## src/rtl/gfx_fb_pkg.sv

```systemverilog
// Shared constants and state encoding for the framebuffer pixel writer.
package gfx_fb_pkg;
    localparam logic [1:0]  AXI_BURST_INCR = 2'b01;
    localparam logic [1:0]  AXI_RESP_OKAY  = 2'b00;
    localparam logic [11:0] PAGE_4K_MASK   = 12'hFFF;

    typedef enum logic [2:0] {IDLE, COLLECT, AW, W, B} wr_state_e;
endpackage

```

## src/rtl/gfx_fb_pixel_writer_if.sv

```systemverilog
// Pixel request stream plus AXI4 write channels of the framebuffer port.
interface gfx_fb_pixel_writer_if #(
    parameter int AXI_ADDR_WIDTH = 21,
    parameter int AXI_DATA_WIDTH = 16,
    parameter int AXI_ID_WIDTH   = 6,
    parameter int COLOR_WIDTH    = 4,
    parameter int H_WIDTH        = 12,
    parameter int V_WIDTH        = 12
);
    logic                        s_pix_valid;
    logic                        s_pix_ready;
    logic [H_WIDTH-1:0]          s_pix_x;
    logic [V_WIDTH-1:0]          s_pix_y;
    logic [3*COLOR_WIDTH-1:0]    s_pix_color;

    logic                        m_axi_awvalid;
    logic                        m_axi_awready;
    logic [AXI_ADDR_WIDTH-1:0]   m_axi_awaddr;
    logic [AXI_ID_WIDTH-1:0]     m_axi_awid;
    logic [7:0]                  m_axi_awlen;
    logic [2:0]                  m_axi_awsize;
    logic [1:0]                  m_axi_awburst;
    logic                        m_axi_wvalid;
    logic                        m_axi_wready;
    logic [AXI_DATA_WIDTH-1:0]   m_axi_wdata;
    logic [AXI_DATA_WIDTH/8-1:0] m_axi_wstrb;
    logic                        m_axi_wlast;
    logic                        m_axi_bvalid;
    logic [AXI_ID_WIDTH-1:0]     m_axi_bid;
    logic [1:0]                  m_axi_bresp;
    logic                        m_axi_bready;

    modport master (
        input  s_pix_valid, s_pix_x, s_pix_y, s_pix_color,
        output s_pix_ready,
        output m_axi_awvalid, m_axi_awaddr, m_axi_awid, m_axi_awlen, m_axi_awsize, m_axi_awburst,
        input  m_axi_awready,
        output m_axi_wvalid, m_axi_wdata, m_axi_wstrb, m_axi_wlast,
        input  m_axi_wready,
        input  m_axi_bvalid, m_axi_bid, m_axi_bresp,
        output m_axi_bready
    );

    modport slave (
        output s_pix_valid, s_pix_x, s_pix_y, s_pix_color,
        input  s_pix_ready,
        input  m_axi_awvalid, m_axi_awaddr, m_axi_awid, m_axi_awlen, m_axi_awsize, m_axi_awburst,
        output m_axi_awready,
        input  m_axi_wvalid, m_axi_wdata, m_axi_wstrb, m_axi_wlast,
        output m_axi_wready,
        output m_axi_bvalid, m_axi_bid, m_axi_bresp,
        input  m_axi_bready
    );
endinterface

```

## src/rtl/gfx_fb_burst_buf.sv

```systemverilog
// Pixel staging buffer for one burst: append at count, read by beat index.
module gfx_fb_burst_buf #(
    parameter int DEPTH = 16,
    parameter int DW    = 16,
    localparam int CNT_W = $clog2(DEPTH + 1),
    localparam int IDX_W = (DEPTH > 1) ? $clog2(DEPTH) : 1
) (
    input  logic             clk,
    input  logic             rst,
    input  logic             clr,
    input  logic             wr_en,
    input  logic [DW-1:0]    wr_data,
    input  logic [IDX_W-1:0] rd_idx,
    output logic [DW-1:0]    rd_data,
    output logic [CNT_W-1:0] count
);
    logic [DEPTH-1:0][DW-1:0] mem;

    always_ff @(posedge clk or posedge rst) begin
        if (rst) begin
            mem   <= '0;
            count <= '0;
        end else if (clr) begin
            count <= '0;
        end else if (wr_en && (32'(count) < DEPTH)) begin
            mem[count[IDX_W-1:0]] <= wr_data;
            count                 <= count + CNT_W'(1);
        end
    end

    assign rd_data = mem[rd_idx];
endmodule

```

## src/rtl/gfx_fb_pixel_writer.sv

```systemverilog
// Coalesces horizontally consecutive pixel writes into AXI4 INCR bursts,
// one burst outstanding at a time.
module gfx_fb_pixel_writer
    import gfx_fb_pkg::*;
#(
    parameter int AXI_ADDR_WIDTH = 21,
    parameter int AXI_DATA_WIDTH = 16,
    parameter int AXI_ID_WIDTH   = 6,
    parameter int AXI_ID         = 0,
    parameter int COLOR_WIDTH    = 4,
    parameter int H_WIDTH        = 12,
    parameter int V_WIDTH        = 12,
    parameter int H_RES          = 640,
    parameter int V_RES          = 480,
    parameter int MAX_BURST      = 16,
    parameter int IDLE_TIMEOUT   = 32
) (
    input  logic clk,
    input  logic rst,
    input  logic flush,
    output logic busy,
    output logic err,
    gfx_fb_pixel_writer_if.master bus
);
    localparam int BYTE_SHIFT = $clog2(AXI_DATA_WIDTH / 8);
    localparam int CNT_W      = $clog2(MAX_BURST + 1);
    localparam int IDX_W      = (MAX_BURST > 1) ? $clog2(MAX_BURST) : 1;
    localparam int TMO_W      = $clog2(IDLE_TIMEOUT + 1);

    wr_state_e                 state, state_nxt;
    logic [CNT_W-1:0]          count;
    logic [IDX_W-1:0]          beat;
    logic [TMO_W-1:0]          tmo;
    logic [AXI_ADDR_WIDTH-1:0] base_addr, pix_addr;
    logic [V_WIDTH-1:0]        base_y;
    logic [H_WIDTH-1:0]        last_x;
    logic [31:0]               lin_idx;
    logic [AXI_DATA_WIDTH-1:0] rd_data;
    logic in_range, appendable, pix_keep, w_fire, last_beat, buf_clr, unused_bid;

    assign lin_idx  = 32'(bus.s_pix_y) * 32'(H_RES) + 32'(bus.s_pix_x);
    assign pix_addr = AXI_ADDR_WIDTH'(lin_idx << BYTE_SHIFT);
    assign in_range = (32'(bus.s_pix_x) < 32'(H_RES)) && (32'(bus.s_pix_y) < 32'(V_RES));

    // A zero page offset means this pixel would open a new 4KB page.
    assign appendable = in_range && (bus.s_pix_y == base_y) &&
                        (bus.s_pix_x == last_x + H_WIDTH'(1)) &&
                        (32'(count) < 32'(MAX_BURST)) &&
                        ((pix_addr[11:0] & PAGE_4K_MASK) != '0);

    // Out-of-range pixels are always swallowed while collecting.
    assign bus.s_pix_ready = (state == IDLE) ||
                             (state == COLLECT && (!bus.s_pix_valid || appendable || !in_range));

    assign pix_keep  = bus.s_pix_valid && bus.s_pix_ready && in_range;
    assign w_fire    = bus.m_axi_wvalid && bus.m_axi_wready;
    assign last_beat = (CNT_W'(beat) == count - CNT_W'(1));
    assign buf_clr   = (state == B) && bus.m_axi_bvalid;

    always_ff @(posedge clk or posedge rst) begin
        if (rst) state <= IDLE;
        else     state <= state_nxt;
    end

    always_comb begin
        state_nxt         = state;
        bus.m_axi_awvalid = 1'b0;
        bus.m_axi_wvalid  = 1'b0;
        bus.m_axi_bready  = 1'b0;
        busy              = 1'b1;
        case (state)
            IDLE: begin
                busy = 1'b0;
                if (bus.s_pix_valid && in_range) state_nxt = COLLECT;
            end
            COLLECT: begin
                if ((bus.s_pix_valid && in_range && !appendable) ||
                    (count == CNT_W'(MAX_BURST)) || flush ||
                    (tmo == TMO_W'(IDLE_TIMEOUT - 1)))
                    state_nxt = AW;
            end
            AW: begin
                bus.m_axi_awvalid = 1'b1;
                if (bus.m_axi_awready) state_nxt = W;
            end
            W: begin
                bus.m_axi_wvalid = 1'b1;
                if (w_fire && last_beat) state_nxt = B;
            end
            B: begin
                bus.m_axi_bready = 1'b1;
                if (bus.m_axi_bvalid) state_nxt = IDLE;
            end
            default: state_nxt = IDLE;
        endcase
    end

    always_ff @(posedge clk or posedge rst) begin
        if (rst) begin
            base_addr <= '0;
            base_y    <= '0;
            last_x    <= '0;
            tmo       <= '0;
            beat      <= '0;
            err       <= 1'b0;
        end else begin
            if (pix_keep) begin
                last_x <= bus.s_pix_x;
                if (state == IDLE) begin
                    base_addr <= pix_addr;
                    base_y    <= bus.s_pix_y;
                end
            end
            if (state == COLLECT && !pix_keep) tmo <= tmo + TMO_W'(1);
            else                               tmo <= '0;
            if (w_fire) beat <= last_beat ? '0 : beat + IDX_W'(1);
            if (buf_clr && bus.m_axi_bresp != AXI_RESP_OKAY) err <= 1'b1;
        end
    end

    gfx_fb_burst_buf #(.DEPTH(MAX_BURST), .DW(AXI_DATA_WIDTH)) u_buf (
        .clk     (clk),
        .rst     (rst),
        .clr     (buf_clr),
        .wr_en   (pix_keep),
        .wr_data (AXI_DATA_WIDTH'(bus.s_pix_color)),
        .rd_idx  (beat),
        .rd_data (rd_data),
        .count   (count)
    );

    assign bus.m_axi_awaddr  = base_addr;
    assign bus.m_axi_awlen   = bus.m_axi_awvalid ? 8'(count - CNT_W'(1)) : 8'd0;
    assign bus.m_axi_awid    = AXI_ID_WIDTH'(AXI_ID);
    assign bus.m_axi_awsize  = 3'(BYTE_SHIFT);
    assign bus.m_axi_awburst = AXI_BURST_INCR;
    assign bus.m_axi_wdata   = rd_data;
    assign bus.m_axi_wstrb   = '1;
    assign bus.m_axi_wlast   = bus.m_axi_wvalid && last_beat;
    assign unused_bid        = ^bus.m_axi_bid;
endmodule
```

## src/flat_wrapper.sv

```systemverilog
// flat-port wrapper written by rule: the top's interface ports become plain ports
module gfx_fb_pixel_writer_flat import gfx_fb_pkg::*;
#(
    parameter int AXI_ADDR_WIDTH = 21,
    parameter int AXI_DATA_WIDTH = 16,
    parameter int AXI_ID_WIDTH   = 6,
    parameter int AXI_ID         = 0,
    parameter int COLOR_WIDTH    = 4,
    parameter int H_WIDTH        = 12,
    parameter int V_WIDTH        = 12,
    parameter int H_RES          = 640,
    parameter int V_RES          = 480,
    parameter int MAX_BURST      = 16,
    parameter int IDLE_TIMEOUT   = 32
)
  (clk, rst, flush, busy, err, bus_s_pix_valid, bus_s_pix_x, bus_s_pix_y, bus_s_pix_color, bus_s_pix_ready, bus_m_axi_awvalid, bus_m_axi_awaddr, bus_m_axi_awid, bus_m_axi_awlen, bus_m_axi_awsize, bus_m_axi_awburst, bus_m_axi_awready, bus_m_axi_wvalid, bus_m_axi_wdata, bus_m_axi_wstrb, bus_m_axi_wlast, bus_m_axi_wready, bus_m_axi_bvalid, bus_m_axi_bid, bus_m_axi_bresp, bus_m_axi_bready);
  gfx_fb_pixel_writer_if #(.AXI_ADDR_WIDTH(AXI_ADDR_WIDTH), .AXI_DATA_WIDTH(AXI_DATA_WIDTH), .AXI_ID_WIDTH(AXI_ID_WIDTH), .COLOR_WIDTH(COLOR_WIDTH), .H_WIDTH(H_WIDTH), .V_WIDTH(V_WIDTH)) bus_i ();
  input  logic clk;
  input  logic rst;
  input  logic flush;
  output logic busy;
  output logic err;
  input wire logic [$bits(bus_i.s_pix_valid)-1:0] bus_s_pix_valid;
  input wire logic [$bits(bus_i.s_pix_x)-1:0] bus_s_pix_x;
  input wire logic [$bits(bus_i.s_pix_y)-1:0] bus_s_pix_y;
  input wire logic [$bits(bus_i.s_pix_color)-1:0] bus_s_pix_color;
  output wire logic [$bits(bus_i.s_pix_ready)-1:0] bus_s_pix_ready;
  output wire logic [$bits(bus_i.m_axi_awvalid)-1:0] bus_m_axi_awvalid;
  output wire logic [$bits(bus_i.m_axi_awaddr)-1:0] bus_m_axi_awaddr;
  output wire logic [$bits(bus_i.m_axi_awid)-1:0] bus_m_axi_awid;
  output wire logic [$bits(bus_i.m_axi_awlen)-1:0] bus_m_axi_awlen;
  output wire logic [$bits(bus_i.m_axi_awsize)-1:0] bus_m_axi_awsize;
  output wire logic [$bits(bus_i.m_axi_awburst)-1:0] bus_m_axi_awburst;
  input wire logic [$bits(bus_i.m_axi_awready)-1:0] bus_m_axi_awready;
  output wire logic [$bits(bus_i.m_axi_wvalid)-1:0] bus_m_axi_wvalid;
  output wire logic [$bits(bus_i.m_axi_wdata)-1:0] bus_m_axi_wdata;
  output wire logic [$bits(bus_i.m_axi_wstrb)-1:0] bus_m_axi_wstrb;
  output wire logic [$bits(bus_i.m_axi_wlast)-1:0] bus_m_axi_wlast;
  input wire logic [$bits(bus_i.m_axi_wready)-1:0] bus_m_axi_wready;
  input wire logic [$bits(bus_i.m_axi_bvalid)-1:0] bus_m_axi_bvalid;
  input wire logic [$bits(bus_i.m_axi_bid)-1:0] bus_m_axi_bid;
  input wire logic [$bits(bus_i.m_axi_bresp)-1:0] bus_m_axi_bresp;
  output wire logic [$bits(bus_i.m_axi_bready)-1:0] bus_m_axi_bready;
  assign bus_i.s_pix_valid = bus_s_pix_valid;
  assign bus_i.s_pix_x = bus_s_pix_x;
  assign bus_i.s_pix_y = bus_s_pix_y;
  assign bus_i.s_pix_color = bus_s_pix_color;
  assign bus_s_pix_ready = bus_i.s_pix_ready;
  assign bus_m_axi_awvalid = bus_i.m_axi_awvalid;
  assign bus_m_axi_awaddr = bus_i.m_axi_awaddr;
  assign bus_m_axi_awid = bus_i.m_axi_awid;
  assign bus_m_axi_awlen = bus_i.m_axi_awlen;
  assign bus_m_axi_awsize = bus_i.m_axi_awsize;
  assign bus_m_axi_awburst = bus_i.m_axi_awburst;
  assign bus_i.m_axi_awready = bus_m_axi_awready;
  assign bus_m_axi_wvalid = bus_i.m_axi_wvalid;
  assign bus_m_axi_wdata = bus_i.m_axi_wdata;
  assign bus_m_axi_wstrb = bus_i.m_axi_wstrb;
  assign bus_m_axi_wlast = bus_i.m_axi_wlast;
  assign bus_i.m_axi_wready = bus_m_axi_wready;
  assign bus_i.m_axi_bvalid = bus_m_axi_bvalid;
  assign bus_i.m_axi_bid = bus_m_axi_bid;
  assign bus_i.m_axi_bresp = bus_m_axi_bresp;
  assign bus_m_axi_bready = bus_i.m_axi_bready;
  gfx_fb_pixel_writer #(.AXI_ADDR_WIDTH(AXI_ADDR_WIDTH), .AXI_DATA_WIDTH(AXI_DATA_WIDTH), .AXI_ID_WIDTH(AXI_ID_WIDTH), .AXI_ID(AXI_ID), .COLOR_WIDTH(COLOR_WIDTH), .H_WIDTH(H_WIDTH), .V_WIDTH(V_WIDTH), .H_RES(H_RES), .V_RES(V_RES), .MAX_BURST(MAX_BURST), .IDLE_TIMEOUT(IDLE_TIMEOUT)) u_core (.clk(clk), .rst(rst), .flush(flush), .busy(busy), .err(err), .bus(bus_i));
endmodule
```

## config.mk

```make
export PLATFORM = asap7
export DESIGN_NAME = gfx_fb_pixel_writer_flat
export DESIGN_NICKNAME = d
export VERILOG_FILES = /design/src/rtl/gfx_fb_pkg.sv /design/src/rtl/gfx_fb_pixel_writer_if.sv /design/src/rtl/gfx_fb_burst_buf.sv /design/src/rtl/gfx_fb_pixel_writer.sv /design/src/flat_wrapper.sv
export SDC_FILE = /design/constraint.sdc
export NUM_CORES = 1
export LEC_CHECK = 0
export BUFFER_PORTS_ARGS = -buffer_cell BUFx4_ASAP7_75t_R
export CAP_MARGIN = 20
export CORE_ASPECT_RATIO = 1.75
export CORE_MARGIN = 1.5
export CORE_UTILIZATION = 30
export CORNER = BC
export DETAILED_ROUTE_END_ITERATION = 8
export GPL_TIMING_DRIVEN = 0
export PLACE_DENSITY = 0.45
export SYNTH_ARGS = -nofsm -noshare
export SYNTH_HDL_FRONTEND = slang
export SYNTH_HIERARCHICAL = 1
export SYNTH_MINIMUM_KEEP_SIZE = 0
export SYNTH_SLANG_ARGS = --single-unit
```

## constraint.sdc

```tcl
# times in ps, capacitances in fF
create_clock -name clk -period 500 [get_ports clk]
set_input_delay 50 -clock clk [delete_from_list [all_inputs] [get_ports clk]]
set_output_delay 50 -clock clk [all_outputs]
set_load 1 [all_outputs]
```

After elaboration in Yosys (flattened, before gate mapping)
Index checks and enable logic that the tools add are counted.

operators by class
  reductions and logical operators = 35
  add/sub/neg operators = 7
  multiply operators = 1
  $lt $le $gt $ge = 6
  bitwise operators = 1
  mux-type cells = 20
  eq/ne operators = 14

operator list
  cell                   count
  $bwmux 256             1
  $bmux 16 s4            1
  $demux 16 s4           1
  $mux 16                2
  $eq 12x12->1           2
  $add 20x12->20         1
  $logic_and 1x1->1      18
  $mux 3                 5
  $pmux 3 s5             1
  $mul 12x3->13 const B  1
  $add 12x1->12 const B  1
  $lt 12x10->1 const B   1
  $lt 12x9->1 const B    1
  $reduce_bool 12->1     1
  $lt 4x5->1 const B     2
  $mux 5                 2
  $mux 8                 1
  $ne 2x2->1 const B     4
  $add 6x1->6 const B    1
  $eq 3x2->1 const B     2
  $eq 6x5->1 const B     1
  $logic_or 1x1->1       6
  $mux 6                 1
  $sub 5x1->6 const B    1
  other kinds (18)       26

word-level totals
  bits in registers = 319
  output and inout bits = 65
  bits of input ports = 51
  word-level logic and storage cells = 108

Longest topological paths before layout
Gate-level depths: netlist (run 1).

  depth in word-level cells = 15
  depth in mapped cells = 20
  mapped depth without buffers = 15

By module
The synthesis (run 1) kept the hierarchy.

by module, submodules not included
  module               times used  sequential area each (sq um)  cells each  area an instance (sq um)
  gfx_fb_burst_buf     1           98.940                        1489        205.884
  gfx_fb_pixel_writer  1           21.987                        529         69.051

Worst setup path after synthesis (run 1)
No wires, ideal clock.

  path type = input to register
  start point = in bus_s_pix_x[7]
  end point = reg u_core/u_buf/mem[176] in the netlist's numbering
  arrival time = 442.4 ps
  stages on the path = 20
  required time = 485.4 ps
  buffers on the path = 5
  path slack = 42.9 ps
  setup time = 14.6 ps
  cell sequence = BUFx2 NAND2x1 FAx1 INVx1 FAx1 FAx1 INVx1 OR4x1 AND5x1 NAND3x2 BUFx6f AO31x2 NOR2x1 INVx1 OR5x1 BUFx2 BUFx6f NOR2x2 BUFx3 OA21x2

between the ends
  longest elaborated chain between the ends = 14
  elaborated cells on any way between the ends = 18
  those cells by class = 1 x add/sub; 1 x order compare; 1 x eq/ne; 15 x reduce/logical

RTL lines
  element                                                                  RTL line                   RTL
  start: declaration                                                       flat_wrapper.sv:24         input wire logic [$bits(bus_i.s_pix_x)-1:0] bus_s_pix_x;
  parallel branches: the longest is 11 deep, another holds $add 20x12->20  n/a
  $logic_and 1x1->1 *                                                      gfx_fb_pixel_writer.sv:55  assign pix_keep = bus.s_pix_valid && bus.s_pix_ready && in_range;
  named net u_core.pix_keep                                                gfx_fb_pixel_writer.sv:39  logic in_range, appendable, pix_keep, w_fire, last_beat, buf_clr, unused_bid;
  $logic_and 1x1->1 *                                                      gfx_fb_burst_buf.sv:25     end else if (wr_en && (32'(count) < DEPTH)) begin
  $reduce_and 2->1 (no source line) *                                      n/a
  end signal: indexed assignment                                           gfx_fb_burst_buf.sv:26     mem[count[IDX_W-1:0]] <= wr_data;
  end: declaration                                                         gfx_fb_burst_buf.sv:17     logic [DEPTH-1:0][DW-1:0] mem;

Mark *: on every way through the listed nets, which the timed path passes.
A chain may end at the register's enable or synchronous reset.

Worst setup path after layout (run 1)
  start point = in bus_s_pix_y[0]
  end point = reg u_core/u_buf/mem[119] in the netlist's numbering

between the ends
  longest elaborated chain between the ends = 14
  elaborated cells on any way between the ends = 19
  those cells by class = 1 x add/sub; 1 x mul; 1 x order compare; 1 x eq/ne; 15 x reduce/logical

RTL lines
  element                                                                  RTL line                   RTL
  start: declaration                                                       flat_wrapper.sv:25         input wire logic [$bits(bus_i.s_pix_y)-1:0] bus_s_pix_y;
  parallel branches: the longest is 11 deep, another holds $add 20x12->20  n/a
  $logic_and 1x1->1 *                                                      gfx_fb_pixel_writer.sv:55
  named net u_core.pix_keep                                                gfx_fb_pixel_writer.sv:39
  $logic_and 1x1->1 *                                                      gfx_fb_burst_buf.sv:25
  $reduce_and 2->1 (no source line) *                                      n/a

Marks and branches as above.

==> results.py, run 1 <==
metrics = {
    "logic_synthesis": {
        "synth-seq-area-share": 0.4398,
        "syn-instance-count": 2018,
        "avgSynthCellArea_um2": 0.1362,
        "ys.flop_type": "DFFASRHQNx1",
        "synth_cell_types": 43,
        "async_reset_ff_frac": 1.000,
        "syn_area_um2": 274.9,
        "yosysWarnings": 34,
        "synth_seq_cells": 319,
    },
    "critical_path": {
        "worstSetupStartpointType": "primary input",
        "path_class": "primary input to flip-flop",
        "path_buf_inv": 9,
        "r2r-end": "u_core/u_buf/mem[119]$_DFFE_PP0P_",
        "regToRegSetupSlack_ps": 35,
        "crit_path_max_fanout": 10,
        "worstReg2RegStart": "u_core/last_x[2]$_DFFE_PP0P_",
        "cp_slowest_cell": "FAx1",
        "cp.depth": 21,
        "critPathMaxStageDelay_ps": 52,
        "path_cells": "BUFx2 > BUFx2 > NAND2x1 > FAx1 > INVx1 > FAx1 > FAx1 > INVx1 > OR4x1 > AND5x1 > NAND3x2 > BUFx6f > AO31x2 > NOR2x1 > INVx1 > OR5x1 > BUFx2 > BUFx6f > NOR2x2 > BUFx3 > OA21x2",
        "critPathTopFamily": "buffers and inverters",
        "worstPathRequired_ps": 552,
        "endpoint_kind": "flip-flop",
        "worst_r2r_path_depth": 15,
        "arrival_ps": 518,
    },
    "layout": {
        "final_nets": 2561,
        "nFillCells": 4522,
        "diodes": 0,
        "drive_gt1_frac": 0.3738,
        "final_cell_mix": "TIEHIx1 (323), DFFASRHQNx1 (319), OA21x2 (296), INVx1 (291), NAND2x1 (243)",
        "synthToLayoutAreaGrowth_pct": 15.83,
        "design_area_um2": 318.5,
        "final_common_cell": "TIEHIx1",
        "final_util": 0.3513,
    },
    "timing": {
        "fmax_mhz": 2148,
        "worstMarginPinSlew_ps": 192.3,
        "timing.final.ws_setup_ps": 34.39,
        "relSlewSlack": 0.3992,
        "finalSetupViolations": 0,
        "rsz0062_at_grt": "no",
        "final_hold_viol_count": 0,
        "fin_crit_ps": 465.6,
        "finalCritPeriodShare": 0.9312,
        "finalSetupTns_ps": 0,
        "clock_skew_ps": 10.83,
        "slew_violations": 0,
    },
    "floorplanning": {
        "die_w_um": 25.88,
        "rows": 147,
        "design.die.area_um2": 1114,
        "io_pins": 116,
        "coreArea_um2": 906.6,
        "start_util": 0.3033,
        "die_y_um": 43.05,
    },
    "power": {
        "finalPower_mw": 3.156,
        "power_leakage_nw": 185.9,
        "max-vdd-ir-drop_mv": 3.523,
        "p_per_area_nw_per_um2": 9911,
    },
    "flow_run": {
        "cap_violations": 0,
    },
    "global_route": {
        "grt_pass1_vias": 18290,
        "grt_remaining_overflow": 0,
        "grt_max_degree": 78,
        "grt_pass1_wl_mm": 12.03,
        "track_usage": 0.08968,
    },
    "clock_tree": {
        "htreeDepth": 1,
        "clk_latency_ps": 73,
        "post_cts_resized": 0,
        "cts_buffers": 19,
        "path_clk_slew_ps": 14,
        "clockBufferDepth": 3,
        "cts_tree": "done",
        "cts_root_buf": "BUFx8",
        "cts_sinks": 319,
    },
    "run_status": {
        "status": "finished clean",
    },
    "detailed_routing": {
        "drtIter0Drc": 523,
        "num_vias": 20460,
        "vias_per_cell": 7.284,
        "drc": 0,
        "final_antenna_net_count": 0,
        "routedWlPerCell_um": 3.039,
        "first_pass_iters": 4,
        "wirelength_mm": 8.537,
    },
    "placement": {
        "gp_congestion": 0.6194,
        "io_buffers": 88,
        "post-place-ws_ps": -23.88,
        "placed_area_um2": 309.5,
        "hpwl_mm": 6.781,
    },
    "worst_hold_path": {
        "hold_class": "primary input to flip-flop",
        "hold_path_end": "u_core/base_y[4]$_DFFE_PP0P_",
        "whs_path_depth": 2,
        "hp-start": "bus_s_pix_y[4]",
    },
}
-- cell type report --
| class | count | area, um2 | share of cell area |
|---|---|---|---|
| buffer | 183 | 15.06 | 0.04729 |
| clock buffer | 28 | 7.100 | 0.02230 |
| clock inverter | 5 | 0.8165 | 0.002564 |
| inverter | 297 | 13.15 | 0.04130 |
| multi-input combinational | 1216 | 125.8 | 0.3949 |
| sequential | 319 | 120.9 | 0.3797 |
| tap | 294 | 8.573 | 0.02692 |
| tie | 361 | 15.79 | 0.04958 |
| timing repair buffer | 106 | 11.28 | 0.03544 |
-- metrics by stage --
| stage | hold WS (ps) | cells |
|---|---|---|
| after detailed placement | 40.99 | 2762 |
| after CTS | 2.359 | 2809 |
| after global placement | 40.43 | 2758 |
| final | 8.489 | 2809 |
| after floorplan | 38.95 | 2376 |
| after global routing | 3.322 | 2809 |
-- cells by family (layout without fill, tap and decap cells) --
family,count (synthesis),in the layout,share of synthesized area
AOI/OAI and AO/OA,636,636,0.2477
and+or+nand+nor,514,514,0.1701
buffers and inverters,480,619,0.1023
DFF,319,319,0.4398
xor gates and xnor gates,59,59,0.03447
adders and majority gates,7,7,0.005197
other,3,361,0.0004773
-- report_power, final --
group	internal (mW)	total [mW]	switching, mW
Combinational	0.747	1.60	0.852
Clock	0.406	0.783	0.377
Sequential	0.729	0.774	0.0450
Total	1.88	3.16	1.27
-- metal layers --
layer	vias up	track usage	routed length [um]
M1	7331	-	-
M2	12030	0.1704	2820
M3	979	0.2239	4993
M4	123	0.01280	465
M5	2	0.01996	257
M6	0	0	0
M7	-	0	0
-- synth_stat cells, drive strengths merged, types with 3 or more instances --
cell type	n	area, um2
AND2	38	3.324
AND3	21	1.837
AND4	7	0.7144
AND5	6	0.8748
AO21	121	10.59
AO22	4	0.5249
AO32	4	0.4666
AOI21	8	0.9331
AOI211	3	0.5249
BUF	183	15.06
DFFASRHQN	319	120.9
FA	7	1.429
INV	297	13.06
NAND2	243	21.26
NAND3	3	0.6124
NOR2	23	2.187
OA21	296	30.21
OA211	153	17.85
OA33	32	4.666
OAI21	8	0.9331
OR2	26	2.274
OR3	108	9.448
OR4	28	2.858
OR5	9	1.050
XNOR2	32	5.147
XOR2	27	4.330
-- sequential cells by signal (all words and copies together), names as in the netlist --
signal	flops
u_core/u_buf/count	5
u_core/err	1
u_core/u_buf/mem	256
u_core/last_x	12
u_core/beat	4
u_core/state	3
u_core/tmo	6
u_core/bus.m_axi_awaddr	20
u_core/base_y	12
-- what timing repair did --
| action | in CTS | in global routing |
|---|---|---|
| setup buffers | 0 | 0 |
| hold buffers | 14 | 0 |
| endpoints found under the hold margin | 60 | 0 |
-- how the worst max path moves through the flow --
stage                                  from                           endpoint  slack [ps]
2_1_floorplan                bus_s_pix_x[7]  u_core/u_buf/mem[176]$_DFFE_PP0P_          43
3_3_place_gp                 bus_s_pix_x[7]  u_core/u_buf/mem[127]$_DFFE_PP0P_         -26
3_5_place_dp                 bus_s_pix_x[7]  u_core/u_buf/mem[119]$_DFFE_PP0P_         -24
4_1_cts        u_core/last_x[2]$_DFFE_PP0P_  u_core/u_buf/mem[119]$_DFFE_PP0P_          34
5_1_grt        u_core/last_x[2]$_DFFE_PP0P_  u_core/u_buf/mem[119]$_DFFE_PP0P_          20
6_report                     bus_s_pix_y[0]  u_core/u_buf/mem[119]$_DFFE_PP0P_          34
Note: power is estimated with default switching activity, not from simulation.
==> inputs of run 2 (changes only) <==
- GPL_TIMING_DRIVEN: 0 -> 1
==> run 2 against run 1 <==
Hold slack lost 1.7 ps. Non-clock buffer count fell by 129. Clock power down 1%. Sequential share of layout area is 1.3 points higher. Largest power group unchanged. Cell area decreased by 3.4%. Combinational power is 9% lower.
==> results.py, run 2 (same netlist as run 1, synthesis figures left out) <==
metrics = {
    "run_status": {
        "status": "finished clean",
    },
    "clock_tree": {
        "cts_sinks": 319,
        "postCtsSetupBuffers": 0,
        "path_clk_slew_ps": 14,
        "cts_root_buf": "BUFx8",
        "postCtsHoldBufs": 9,
        "clk_latency_ps": 69,
        "cts_buffers": 19,
        "post_cts_resized": 0,
        "htreeDepth": 1,
        "clockBufferDepth": 3,
        "cts_tree": "done",
    },
    "detailed_routing": {
        "wirelength_mm": 7.937,
        "first_pass_iters": 4,
        "final_antenna_net_count": 0,
        "drtIter0Drc": 555,
        "vias_per_cell": 7.403,
        "drc": 0,
        "dr_wl_m4_um": 479,
        "m3_length_mm": 4.422,
        "route.layer.m2.wl_mm": 2.945,
        "routedWlPerCell_um": 2.962,
        "num_vias": 19840,
    },
    "timing": {
        "final_hold_viol_count": 0,
        "timing.final.ws_setup_ps": 75.39,
        "rsz0062_at_grt": "no",
        "slew_violations": 0,
        "worstMarginPinSlew_ps": 188.0,
        "fin_crit_ps": 424.6,
        "fmax_mhz": 2355,
        "finalSetupViolations": 0,
        "clock_skew_ps": 6.920,
        "finalCritPeriodShare": 0.8492,
        "finalSetupTns_ps": 0,
        "relSlewSlack": 0.4124,
    },
    "power": {
        "power_leakage_nw": 175.3,
        "p_per_area_nw_per_um2": 9813,
        "max-vdd-ir-drop_mv": 5.346,
    },
    "placement": {
        "placed_area_um2": 299.5,
        "dp_cells": 2638,
        "io_buffers": 95,
        "post-place-ws_ps": 32.02,
        "gp_congestion": 0.5519,
        "hpwl_mm": 5.073,
    },
    "global_route": {
        "track_usage": 0.08304,
        "grt_remaining_overflow": 0,
        "grt_pass1_wl_mm": 11.39,
        "grt_max_degree": 85,
        "grt_pass1_vias": 17630,
    },
    "layout": {
        "diodes": 0,
        "final_nets": 2432,
        "final_cell_mix": "TIEHIx1 (323), DFFASRHQNx1 (319), OA21x2 (296), INVx1 (290), NAND2x1 (243)",
        "regMostFlops": "u_core/u_buf/mem",
        "final_common_cell": "TIEHIx1",
        "drive_gt1_frac": 0.3407,
        "nFillCells": 4341,
        "fin_cells": 2680,
        "design_area_um2": 307.7,
        "synthToLayoutAreaGrowth_pct": 11.93,
        "largest_reg_flops": 256,
    },
    "floorplanning": {
        "rows": 147,
        "die_w_um": 25.88,
        "coreArea_um2": 906.6,
        "io_pins": 116,
        "design.die.area_um2": 1114,
        "die_y_um": 43.05,
        "start_util": 0.3033,
    },
    "critical_path": {
        "worstPathRequired_ps": 552,
        "path_class": "flip-flop to flip-flop",
        "arrival_ps": 476,
        "worstSetupStartpointType": "flip-flop",
        "crit_path_max_fanout": 13,
        "endpoint_kind": "flip-flop",
    },
    "flow_run": {
        "cap_violations": 0,
    },
    "worst_hold_path": {
        "hold_class": "primary input to flip-flop",
    },
}
## run 2: cell count changes in the layout (fill, tap and decap cells not counted), moves of 2 or more
cell | before | now
INVx3 | 1 | 5
BUFx12f | 4 | 0
BUFx4f | 2 | 0
BUFx16f | 20 | 16
BUFx4 | 88 | 95
INVx5 | 2 | 4
BUFx6f | 7 | 11
BUFx3 | 25 | 45
BUFx2 | 162 | 11
## run 2: routing by layer
metal	GRT usage	part of all wire
M3	0.1958	0.56
M2	0.1794	0.37
M6	0	0
M5	0.009361	0.011
M7	0	0
M4	0.01255	0.060
## run 2: layout make-up
class	count	area [um2]	area share
tie cells	361	15.79	0.05131
well taps	294	8.573	0.02786
inverters	297	13.17	0.04278
flip-flops and latches	319	120.9	0.3930
clock buffers	27	7.086	0.02303
multi-input cells	1216	125.8	0.4087
repair buffers	160	15.89	0.05164
clock inverters	6	0.5249	0.001706
## run 2: worst max-delay path, stage by stage, from the launching register on
cell	delay (ps)
DFFASRHQNx1	61
OR5x1	48
OR5x1	48
OA211x2	29
AO21x1	26
NAND3x2	14
AO31x2	18
NOR2x1	17
AND5x2	44
NAND2x1	39
BUFx6f	25
OA21x2	20
## run 2: power breakdown
group          switching, mW  total (mW)  leakage (nW)  internal, mW
Sequential            0.0589       0.788          34.5         0.730
Combinational          0.748        1.46           133         0.709
Clock                  0.371       0.775          7.37         0.404
Total                   1.18        3.02           175          1.84
## run 2: worst paths after layout
check | to | cells after the start | start | slack (ps)
max in group asynchronous | u_core/u_buf/mem[235]$_DFFE_PP0P_ | 4 | rst | 367
max reg2reg | u_core/u_buf/mem[147]$_DFFE_PP0P_ | 11 | u_core/last_x[1]$_DFFE_PP0P_ | 75
min | u_core/base_y[2]$_DFFE_PP0P_ | 2 | bus_s_pix_y[2] | 7
min reg2reg | u_core/bus.m_axi_awaddr[20]$_DFFE_PP0P_ | 1 | u_core/bus.m_axi_awaddr[20]$_DFFE_PP0P_ | 42
max | u_core/u_buf/mem[147]$_DFFE_PP0P_ | 11 | u_core/last_x[1]$_DFFE_PP0P_ | 75
min in group asynchronous | u_core/u_buf/mem[100]$_DFFE_PP0P_ | 3 | rst | 12
## run 2: metrics by stage
step | hold slack (ps) | utilization | total power [mW]
finish | 6.749 | 0.3394 | 3.020
global route | 1.209 | 0.3394 | 3.129
CTS | 0.1845 | 0.3394 | 3.047
detailed placement | 41.09 | 0.3303 | 2.268
global placement | 40.60 | 0.3303 | 2.267
floorplan | 38.95 | - | 1.919
